==> config.mk <==
export PLATFORM = ihp-sg13g2
export DESIGN_NAME = moore_hit_monitor
export DESIGN_NICKNAME = d
export VERILOG_FILES = /design/src/rtl/moore_hit_monitor.sv
export SDC_FILE = /design/constraint.sdc
export NUM_CORES = 1
export LEC_CHECK = 0
export BUFFER_PORTS_ARGS = -buffer_cell sg13g2_buf_2
export CAP_MARGIN = 20
export CORE_MARGIN = 20
export CORE_UTILIZATION = 30
export CTS_CLUSTER_SIZE = 4
export DETAILED_ROUTE_END_ITERATION = 10
export GPL_TIMING_DRIVEN = 0
export SKIP_LAST_GASP = 1
export SLEW_MARGIN = 10
export SYNTH_ARGS = -nofsm -noshare
export SYNTH_HDL_FRONTEND = slang
export SYNTH_SLANG_ARGS = --single-unit
==> constraint.sdc <==
create_clock -name clk -period 1.9 [get_ports clk]
set_input_delay 0 -clock clk [delete_from_list [all_inputs] [get_ports clk]]
set_output_delay 0 -clock clk [all_outputs]
set_load 0.01 [all_outputs]
==> src/rtl/moore_hit_monitor.sv <==
`timescale 1ns/1ps
`default_nettype none
// ============================================================================
//  Module   : moore_hit_monitor
//  Brief    : Turns Moore detector rises into hit pulses, counts them, measures
//             inter-hit spacing and raises a sticky burst alarm.
//  Revision : 1.0 - initial release
// ============================================================================
module moore_hit_monitor #(
    parameter int CNT_W      = 8,
    parameter int GAP_W      = 8,
    parameter int ALARM_HITS = 3,
    parameter int WINDOW     = 8
) (
    input  logic             clk,
    input  logic             rst,
    input  logic             z,
    input  logic             en,
    input  logic             clear,
    output logic             hit,
    output logic [CNT_W-1:0] hit_count,
    output logic [GAP_W-1:0] last_gap,
    output logic             alarm
);

    localparam logic [CNT_W-1:0] c_cnt_max    = '1;
    localparam logic [GAP_W-1:0] c_gap_max    = '1;
    localparam logic [GAP_W-1:0] c_win_last   = GAP_W'(WINDOW - 1);
    localparam logic [3:0]       c_alarm_hits = 4'(ALARM_HITS);

    typedef enum logic [1:0] {
        ST_IDLE  = 2'd0,
        ST_WATCH = 2'd1,
        ST_ALARM = 2'd2
    } state_t;

    state_t           r_state;
    logic             r_z_prev;
    logic             r_hit;
    logic [CNT_W-1:0] r_hit_count;
    logic [GAP_W-1:0] r_last_gap;
    logic [GAP_W-1:0] r_gap_cnt;
    logic             r_first_seen;
    logic [GAP_W-1:0] r_win_cnt;
    logic [3:0]       r_burst_hits;
    logic             r_alarm;

    logic             w_rise;
    logic [CNT_W-1:0] w_cnt_inc;
    logic [GAP_W-1:0] w_gap_inc;
    logic [GAP_W-1:0] w_win_inc;
    logic [3:0]       w_burst_next;
    logic             w_win_open;

    assign w_rise       = en & z & ~r_z_prev;
    assign w_cnt_inc    = (r_hit_count == c_cnt_max) ? c_cnt_max : r_hit_count + CNT_W'(1);
    assign w_gap_inc    = (r_gap_cnt == c_gap_max) ? c_gap_max : r_gap_cnt + GAP_W'(1);
    assign w_win_inc    = r_win_cnt + GAP_W'(1);
    assign w_burst_next = r_burst_hits + 4'd1;
    // A rise still belongs to the open burst only up to offset WINDOW-1.
    assign w_win_open   = (r_win_cnt <= c_win_last);

    // z_prev follows z on every edge so a level spanning clear or en=0 is not re-counted
    always_ff @(posedge clk) begin
        if (rst) begin
            r_z_prev <= 1'b0;
        end else begin
            r_z_prev <= z;
        end
    end

    always_ff @(posedge clk) begin
        if (rst || clear) begin
            r_hit        <= 1'b0;
            r_hit_count  <= '0;
            r_last_gap   <= '0;
            r_gap_cnt    <= '0;
            r_first_seen <= 1'b0;
        end else begin
            r_hit <= w_rise;
            if (w_rise) begin
                r_hit_count  <= w_cnt_inc;
                if (r_first_seen) begin
                    r_last_gap <= w_gap_inc;
                end
                r_first_seen <= 1'b1;
                r_gap_cnt    <= '0;
            end else if (en && r_first_seen) begin
                r_gap_cnt <= w_gap_inc;
            end
        end
    end

    always_ff @(posedge clk) begin
        if (rst || clear) begin
            r_state      <= ST_IDLE;
            r_win_cnt    <= '0;
            r_burst_hits <= '0;
            r_alarm      <= 1'b0;
        end else if (en) begin
            case (r_state)
                ST_IDLE: begin
                    if (w_rise) begin
                        r_state      <= ST_WATCH;
                        r_win_cnt    <= GAP_W'(1);
                        r_burst_hits <= 4'd1;
                    end
                end
                ST_WATCH: begin
                    if (w_rise && w_win_open && (w_burst_next == c_alarm_hits)) begin
                        r_state <= ST_ALARM;
                        r_alarm <= 1'b1;
                    end else if (w_rise && w_win_open) begin
                        r_burst_hits <= w_burst_next;
                        r_win_cnt    <= w_win_inc;
                    end else if (w_rise) begin
                        // window already closed: this rise opens a fresh burst
                        r_win_cnt    <= GAP_W'(1);
                        r_burst_hits <= 4'd1;
                    end else if (r_win_cnt >= c_win_last) begin
                        r_state <= ST_IDLE;
                    end else begin
                        r_win_cnt <= w_win_inc;
                    end
                end
                ST_ALARM: begin
                    r_alarm <= 1'b1;
                end
                default: begin
                    r_state <= ST_IDLE;
                end
            endcase
        end
    end

    assign hit       = r_hit;
    assign hit_count = r_hit_count;
    assign last_gap  = r_last_gap;
    assign alarm     = r_alarm;

endmodule
`default_nettype wire

==> results.yml, run 1 <==
job:
  maxCapViolations: 0
synth:
  synth.area.top_cells: "dfrbpq_1 52%, a21oi_1 8.7%, nor2_1 5.1%"
  synth_top_cell_by_area: "dfrbpq_1"
  yosysSeqAreaShare_pct: 51.6
  synthesis.area_um2: 3980
  ys.warnings.count: 1
  synth_seq_cells: 42
  ys.flop_type: "dfrbpq_1"
  synth_cell_types: 31
  syn_inst: 248
  synth_top_area_share_pct: 51.6
  syn_area_per_cell_um2: 16.1
die:
  die_width_um: 155
  dieArea_um2: 24100
  die-height_um: 155
  tap-cell-count: 0
  placeableCoreArea_um2: 12600
  initial_core_util_pct: 31.7
  num_rows: 29
  ioPinCount: 23
global_routing:
  first_global_vias: 1930
  grt_pass1_wl_um: 11200
  grt_util_all_layers_pct: 4.15
  globalRoutemetal2Util_pct: 10.0
  grt_max_degree: 9
  grt-busiest-layer: "Metal2"
  antenna_found_initial: 0
  gr-usage-metal4_pct: 0
  overflow: 0
  grtUsagemetal3_pct: 6.93
cells_and_area:
  area_growth_pct: 18.4
  fin_area_um2: 4720
  final_nets: 335
  drive_gt1_share_pct: 12.3
  diodes: 0
power:
  ir_drop_v: 0.00208
  total_power_mw: 1.65
  power_density_nw_per_um2: 349
  p_int_mw: 1.40
  pwr-share-seq_pct: 72.8
  clkPwrFrac_pct: 23.5
  p_sw_share_pct: 15.0
  combPwrFrac_pct: 3.7
  power.net_switching_mw: 0.247
  p_leak_nw: 500
route:
  antenna_left: 0
  dr.pass1.iters: 4
  drt-wirelength-per-cell_um: 20.4
  drt_iter0_markers: 103
  drt_wl_total_um: 6810
  routed_via_density: 5.63
  via_count: 1879
  post-route-drc-count: 0
sta:
  tns_ns: 0
  setup_viol: 0
  slew_violations: 0
  rsz0062_at_grt: "no"
  whs_ns: 0.0330
  finalHoldViolCount: 0
  timing.fmax_mhz: 719
  period_minus_slack_ns: 1.39
  fin_ws_ns: 0.509
  worst_pin_slew_ns: 0.291
  slew_headroom_pct: 88.4
  fin_skew_ns: 0.00390
  drv_fanout: 0
  fin_crit_sh_pct: 73.2
worst_setup_path:
  crit_type: "reg2reg"
  r2r_end: "r_win_cnt[7]"
  r2r-start: "r_z_prev"
  r2r_setup_slack_ns: 0.51
  r2r_cells: 7
  crit_path_end_kind: "flop"
  crit_start: "r_z_prev"
  setup.worst_path.end: "r_win_cnt[7]"
  critPathArrivalTime_ns: 1.50
  crit_fanout: 8
  start_kind: "flop"
  worstPathRequired_ns: 2.01
clocking:
  clock_tree.htree_level_count: 3
  clock_latency_ns: 0.23
  cts-root-buf: "buf_4"
  cts_tree: "done"
  cts_buffers: 9
  cts.path.max_buffers: 2
  clkSinkCount: 42
  cts_resized: 0
  cts.clk_slew.worst_paths_ns: 0.05
placed_design:
  preCtsSetupSlack_ns: 0.467
  dp_hpwl_um: 5230
  portBuffers: 21
  place_area_um2: 4520
  gp_congestion: 0.471
outcome:
  outcome: "complete, no violations"
hold_path:
  hold_class: "in2reg"
[power by group through the flow]
stage	combinational [mW]	clock (mW)	sequential, mW
floorplan	0.0390	0	1.22
global placement	0.0538	0	1.22
detailed placement	0.0579	0	1.22
CTS	0.0604	0.410	1.20
global route	0.0693	0.445	1.20
finish	0.0606	0.388	1.20
[cell usage after synthesis, types with 4 or more instances]
cell and n:
o21ai_1 19, a21oi_1 38, and2_1 11, nor2_1 28, nand3_1 5, nor2b_1 9, nor3_1 17, inv_1 10
nand2_1 18, dfrbpq_1 42, nand2b_1 4, nand4_1 6, and3_1 4, buf_1 6, xnor2_1 4
[worst min-delay path by stage]
| stage | from | to | slack, ns | cells after the start |
|---|---|---|---|---|
| after floorplan | rst | r_z_prev | 0.05 | 1 |
| after global placement | rst | r_z_prev | 0.14 | 2 |
| after detailed placement | rst | r_z_prev | 0.15 | 2 |
| after CTS | clear | last_gap[0] | 0.02 | 4 |
| after global routing | en | hit_count[2] | 0.03 | 4 |
| final | clear | last_gap[0] | 0.03 | 4 |
[critical path: stages, from the launching register on]
cell and delay (ns):
dfrbpq_1 0.18, nand3b_1 0.24, buf_4 0.15, buf_1 0.16, nor4_2 0.22, nand3_1 0.13
xnor2_1 0.12, nor2_2 0.05
[placed cells by master (no fill, tap or decap)]
cell type / count
a21oi_1: 38
dfrbpq_1: 42
buf_4: 10
buf_8: 1
xor2_1: 2
or2_1: 2
inv_1: 16
or3_1: 1
tiehi: 42
mux2_2: 1
nor2b_1: 9
nand3b_1: 1
and3_1: 4
buf_2: 22
mux2_1: 2
nand3_1: 5
nor2_2: 3
nor3_1: 17
nand4_1: 6
nand2b_1: 4
o21ai_1: 19
and4_1: 2
buf_1: 13
nor4_2: 3
nand2_1: 18
xnor2_1: 4
dlygate4sd3_1: 2
nor2_1: 28
or4_1: 3
a22oi_1: 2
or2_2: 1
and2_1: 11
[through the flow]
step | cells | util, %
5_1_grt | 334 | 37.5
6_report | 334 | 37.5
3_5_place_dp | 317 | 36.0
2_1_floorplan | 289 | -
4_1_cts | 334 | 37.5
3_3_place_gp | 310 | 35.6
[kinds of logic after synthesis]
logic type / count (synthesis) / synth area share, %
simple gates: 118 / 27.4
compound gates: 59 / 13.5
flops: 42 / 51.6
buf+inv: 19 / 3.64
xor+xnor: 6 / 2.19
mux: 3 / 1.41
other cells: 1 / 0.182
[per-layer routing]
metal   part of all wire (%)  wire length (µm)
Metal2                    53              3620
Metal3                    45              3070
Metal4                   1.7               115
Metal5                     0                 0
[flip-flops by register name (all words and copies together), names as in the netlist, 2 cells and up]
signal / cells
last_gap: 8
r_win_cnt: 8
r_burst_hits: 4
hit_count: 8
r_state: 2
r_gap_cnt: 8
[cell type report]
| cell class | instances | area (µm²) |
|---|---|---|
| fillers | 837 | 7860 |
| flip-flops and latches | 42 | 2060 |
| multi-input cells | 186 | 1770 |
| tie cells | 42 | 305 |
| repair buffers | 30 | 274 |
| clock buffers | 9 | 131 |
| plain buffers | 9 | 90.7 |
| inverters | 10 | 54.4 |
| clock inverters | 6 | 32.7 |
[repair_timing]
item                                   CTS  global route
hold buffers                             2             0
endpoints found under the hold margin    1             0
setup buffers                            0             0
No activity file was read; power rests on OpenSTA's default activity.
==> run 2, diff against run 1 <==
--- a/config.mk
+++ b/config.mk
@@ -5,6 +5,7 @@
 export SDC_FILE = /design/constraint.sdc
 export NUM_CORES = 1
 export LEC_CHECK = 0
+export ABC_AREA = 1
 export BUFFER_PORTS_ARGS = -buffer_cell sg13g2_buf_2
 export CAP_MARGIN = 20
 export CORE_MARGIN = 20
==> constraint.sdc (replaced) <==
create_clock -name clk -period 1.3 [get_ports clk]
set_input_delay 0 -clock clk [delete_from_list [all_inputs] [get_ports clk]]
set_output_delay 0 -clock clk [all_outputs]
set_load 0.01 [all_outputs]
==> results.yml, run 2 <==
synth:
  syn_inst: 256
  ys.flop_type: "dfrbpq_1"
  yosysSeqAreaShare_pct: 53.6
  synth_top_area_share_pct: 53.6
  syn_area_per_cell_um2: 15.0
  yosys-top-cells-count: "42 x dfrbpq_1, 37 x a21oi_1, 36 x nand2_1"
  synth_cell_types: 25
  ys.warnings.count: 1
  synth_top_cell_by_area: "dfrbpq_1"
  synth_seq_cells: 42
  synth.area.top_cells: "dfrbpq_1 54%, a21oi_1 8.8%, nand2_1 6.8%"
  synthesis.area_um2: 3840
  synth.most_common_cell: "dfrbpq_1"
global_routing:
  first_global_vias: 1768
  grt_util_all_layers_pct: 3.95
  antenna_found_initial: 0
  overflow: 0
  grt_max_degree: 9
  grt_pass1_wl_um: 10500
cells_and_area:
  stdcell_count: 353
  n_fill_cell: 815
  final_util_pct: 38.0
  diodes: 0
  drive_gt1_share_pct: 13.6
  final_nets: 354
  layout_commonest_cell: "tiehi"
  fin_area_um2: 4690
  area_growth_pct: 22.4
  final_cell_mix: "42 x tiehi, 41 x dfrbpq_1, 37 x a21oi_1, 36 x inv_1, 34 x nand2_1"
route:
  routed_via_density: 5.08
  drt-wirelength-per-cell_um: 18.5
  dr.pass1.iters: 4
  post-route-drc-count: 0
  drt_iter0_markers: 57
  antenna_left: 0
  drt_wl_total_um: 6530
  via_count: 1792
worst_setup_path:
  start_kind: "flop"
  cp_top_family: "simple AND/OR/NAND/NOR gates"
  critPathBufInv: 4
  crit_path_end_kind: "flop"
  crit_type: "reg2reg"
  worstPathRequired_ns: 1.41
  cp_slowest_cell: "dfrbpq_1"
  critPathArrivalTime_ns: 1.31
  critPathMaxStageDelay_ns: 0.18
  crit_chain: "inv_1 -> nand3_1 -> buf_1 -> nor2_1 -> nand3_1 -> nand2_2 -> nor2_2 -> buf_4 -> buf_4 -> nand2_1 -> nand2_1 -> nor2_1"
  crit_fanout: 8
sta:
  rsz0062_at_grt: "yes"
  period_minus_slack_ns: 1.20
  timing.fmax_mhz: 834
  fin_crit_sh_pct: 92.2
  fin_skew_ns: 0.00548
  fin_ws_ns: 0.102
  slew_headroom_pct: 85.6
  slew_violations: 0
  setup_viol: 0
  drv_fanout: 0
  finalHoldViolCount: 0
  tns_ns: 0
  worst_pin_slew_ns: 0.360
power:
  power_density_nw_per_um2: 519
  p_leak_nw: 492
  ir_drop_v: 0.00377
placed_design:
  gp_congestion: 0.476
  place_area_um2: 4380
  preCtsSetupSlack_ns: -0.221
  portBuffers: 22
  dp_cells: 326
  dp_hpwl_um: 4890
clocking:
  clkSinkCount: 42
  cts.path.max_buffers: 2
  cts.clk_slew.worst_paths_ns: 0.04
  clock_latency_ns: 0.23
  cts_tree: "done"
  clock_tree.htree_level_count: 3
  cts-root-buf: "buf_4"
  cts_buffers: 9
die:
  tap-cell-count: 0
  initial_core_util_pct: 31.0
  die-height_um: 153
  dieArea_um2: 23400
  num_rows: 29
  placeableCoreArea_um2: 12400
  ioPinCount: 23
  die_width_um: 153
hold_path:
  hold_class: "in2reg"
job:
  maxCapViolations: 0
outcome:
  outcome: "complete, no violations"
==> run 2: cell count changes in the layout (fill, tap and decap cells not counted), sizes merged, moves of 4 or more <==
cell   before  now
nor3       17   10
buf        46   54
nand4       6    2
and2       11    1
nand2      18   36
o21ai      19   23
nor2       31   35
inv        16   36
nand3       5   11
==> run 2: worst paths after layout <==
check	depth (start not counted)	slack [ns]	startpoint	endpoint
setup / recovery	12	0.10	r_z_prev	r_win_cnt[2]
hold / removal	3	0.02	en	alarm
setup reg to reg	12	0.10	r_z_prev	r_win_cnt[2]
hold reg to reg	2	0.28	r_win_cnt[4]	r_win_cnt[4]
==> run 2: per-stage QoR <==
step           hold slack, ns  power [mW]
2_1_floorplan          0.0528        1.85
4_1_cts               0.00718        2.45
3_3_place_gp            0.128        1.88
6_report               0.0157        2.44
3_5_place_dp            0.128        1.89
5_1_grt               0.00604        2.53
==> run 2: worst reg2reg max path, delay by kind of cell, from the launching register on <==
family        cells  stage delay [ns]
simple gates      8             0.61
buf+inv           4             0.30
flops             1             0.18
==> run 2: routing by layer <==
metal / wire [µm] / GRT usage [%]
Metal2: 3900 / 10.5
Metal3: 2540 / 5.84
Metal4: 92 / 0
Metal5: 0 / 0
==> run 2: cell type report <==
class	instances	area [µm²]	share of cell area (%)
Inverter	30	163	3.48
Multi-Input combinational cell	177	1560	33.3
Tie cell	42	305	6.49
Clock inverter	6	32.7	0.696
Buffer	6	59.9	1.28
Sequential cell	42	2060	43.9
Timing Repair Buffer	41	381	8.12
Clock buffer	9	131	2.78
==> run 2: cells by family (layout without fill, tap and decap cells) <==
logic type / after synthesis / in the layout / share of synthesized area (%)
buffers and inverters: 36 / 92 / 5.82
other: 1 / 42 / 0.189
DFF: 42 / 42 / 53.6
and+or+nand+nor: 110 / 110 / 23.6
xor gates and xnor gates: 5 / 5 / 1.89
AOI/OAI and AO/OA: 62 / 62 / 14.9
==> run 2: power breakdown <==
part | switching (mW) | internal (mW) | total, mW
combinational | 0.0712 | 0.0389 | 0.110
sequential | 0.00559 | 1.76 | 1.76
clock | 0.295 | 0.268 | 0.564
total | 0.372 | 2.06 | 2.44
==> run 2: repair_timing <==
item                       4_1_cts  5_1_grt
pin swaps                        1        5
setup buffers                    2        8
setup endpoints to repair       15       26
hold buffers                     2        0
hold endpoints to repair         1        0
gates resized for setup          3        7
==> run 3, diff against run 2 <==
--- a/config.mk
+++ b/config.mk
@@ -5,7 +5,6 @@
 export SDC_FILE = /design/constraint.sdc
 export NUM_CORES = 1
 export LEC_CHECK = 0
-export ABC_AREA = 1
 export BUFFER_PORTS_ARGS = -buffer_cell sg13g2_buf_2
 export CAP_MARGIN = 20
 export CORE_MARGIN = 20
==> results.yml, run 3 (synthesis results as in run 1) <==
worst_setup_path:
  crit_path_end_kind: "flop"
  cp_top_family: "simple AND/OR/NAND/NOR gates"
  crit_chain: "nand3b_1 -> buf_4 -> buf_2 -> nor4_2 -> nand3_1 -> xnor2_1 -> nor2_2"
  worstPathRequired_ns: 1.41
  crit_type: "reg2reg"
  critPathArrivalTime_ns: 1.28
  critPathBufInv: 2
  critPathMaxStageDelay_ns: 0.21
  start_kind: "flop"
  cp_slowest_cell: "nor4_2"
  crit_fanout: 8
sta:
  rsz0062_at_grt: "yes"
  slew_headroom_pct: 90.1
  timing.fmax_mhz: 854
  slew_violations: 0
  finalHoldViolCount: 0
  tns_ns: 0
  fin_skew_ns: 0.00390
  setup_viol: 0
  drv_fanout: 0
  fin_crit_sh_pct: 90.1
  worst_pin_slew_ns: 0.249
  period_minus_slack_ns: 1.17
cells_and_area:
  final_nets: 337
  seqCellArea_um2: 2060
  multiInputGateArea_um2: 1780
  n_fill_cell: 839
  diodes: 0
  final_util_pct: 37.7
  final_cell_mix: "42 x dfrbpq_1, 42 x tiehi, 37 x a21oi_1, 27 x nor2_1, 24 x buf_2"
  area_growth_pct: 19.1
  drive_gt1_share_pct: 13.4
global_routing:
  grt_pass1_wl_um: 11300
  overflow: 0
  antenna_found_initial: 0
  first_global_vias: 1934
  grt_max_degree: 9
  grt_util_all_layers_pct: 4.16
clocking:
  clock_tree.htree_level_count: 3
  clkSinkCount: 42
  cts_buffers: 9
  cts.clk_slew.worst_paths_ns: 0.05
  cts-root-buf: "buf_4"
  cts_tree: "done"
  clock_latency_ns: 0.23
  cts.path.max_buffers: 2
route:
  drt-wirelength-per-cell_um: 20.4
  drt_wl_total_um: 6870
  post-route-drc-count: 0
  dr.pass1.iters: 4
  via_count: 1894
  routed_via_density: 5.64
  drt_iter0_markers: 84
  antenna_left: 0
die:
  dieArea_um2: 24100
  die-height_um: 155
  initial_core_util_pct: 31.7
  ioPinCount: 23
  die_width_um: 155
  placeableCoreArea_um2: 12600
  tap-cell-count: 0
  num_rows: 29
power:
  p_leak_nw: 499
  power_density_nw_per_um2: 508
  ir_drop_v: 0.00304
job:
  maxCapViolations: 0
hold_path:
  hold_class: "in2reg"
placed_design:
  portBuffers: 21
  dp_hpwl_um: 5230
  gp_congestion: 0.471
outcome:
  outcome: "complete, no violations"
## run 3: worst register-to-register path: stages, from the launching register on
cell	delay, ns
dfrbpq_1	0.18
nand3b_1	0.12
buf_4	0.11
buf_2	0.12
nor4_2	0.21
nand3_1	0.14
xnor2_1	0.12
nor2_2	0.05
## run 3: power by group
| part | internal, mW | switching, mW |
|---|---|---|
| registers | 1.75 | 0.00360 |
| clock network | 0.268 | 0.300 |
| logic | 0.0304 | 0.0592 |
| total | 2.05 | 0.363 |
## run 3: metrics by stage
stage          cells  setup WS (ns)  power [mW]  hold slack, ns  instance area, µm²
6_report         336          0.129        2.41          0.0322                4750
5_1_grt          336       -0.00160        2.50          0.0338                4750
4_1_cts          335         0.0522        2.44          0.0212                4730
3_5_place_dp     317         -0.133        1.86           0.147                4520
3_3_place_gp     310          0.103        1.86           0.142                4470
2_1_floorplan    289          0.252        1.83          0.0528                4280
## run 3: path summary, 6_finish.rpt
path	startpoint	to	slack [ns]	cells past startpoint
worst min register to register	alarm	alarm	0.29	2
worst max-delay path	r_z_prev	r_win_cnt[7]	0.13	7
worst min-delay path	clear	last_gap[0]	0.03	4
worst max register to register	r_z_prev	r_win_cnt[7]	0.13	7
## run 3: what timing repair did
action	CTS	global route
setup buffers	1	1
hold buffers	2	0
hold endpoints to repair	1	0
gates resized for setup	0	3
setup endpoints to repair	2	11
pin swaps	0	1
## run 3: layout make-up
type,instances,share of cell area (%)
tie,42,6.42
clock inverter,6,0.688
clock buffer,9,2.75
buffer,9,1.91
timing repair buffer,32,6.15
multi-input combinational,186,37.6
inverter,10,1.15
sequential,42,43.3
## run 3: per-layer routing
layer   track usage, %  wire length (µm)  up-vias
Metal5               0                 0        -
Metal4               0               140        0
Metal3            6.95              3100       29
Metal2            10.1              3630      838
Metal1               -                 -     1027
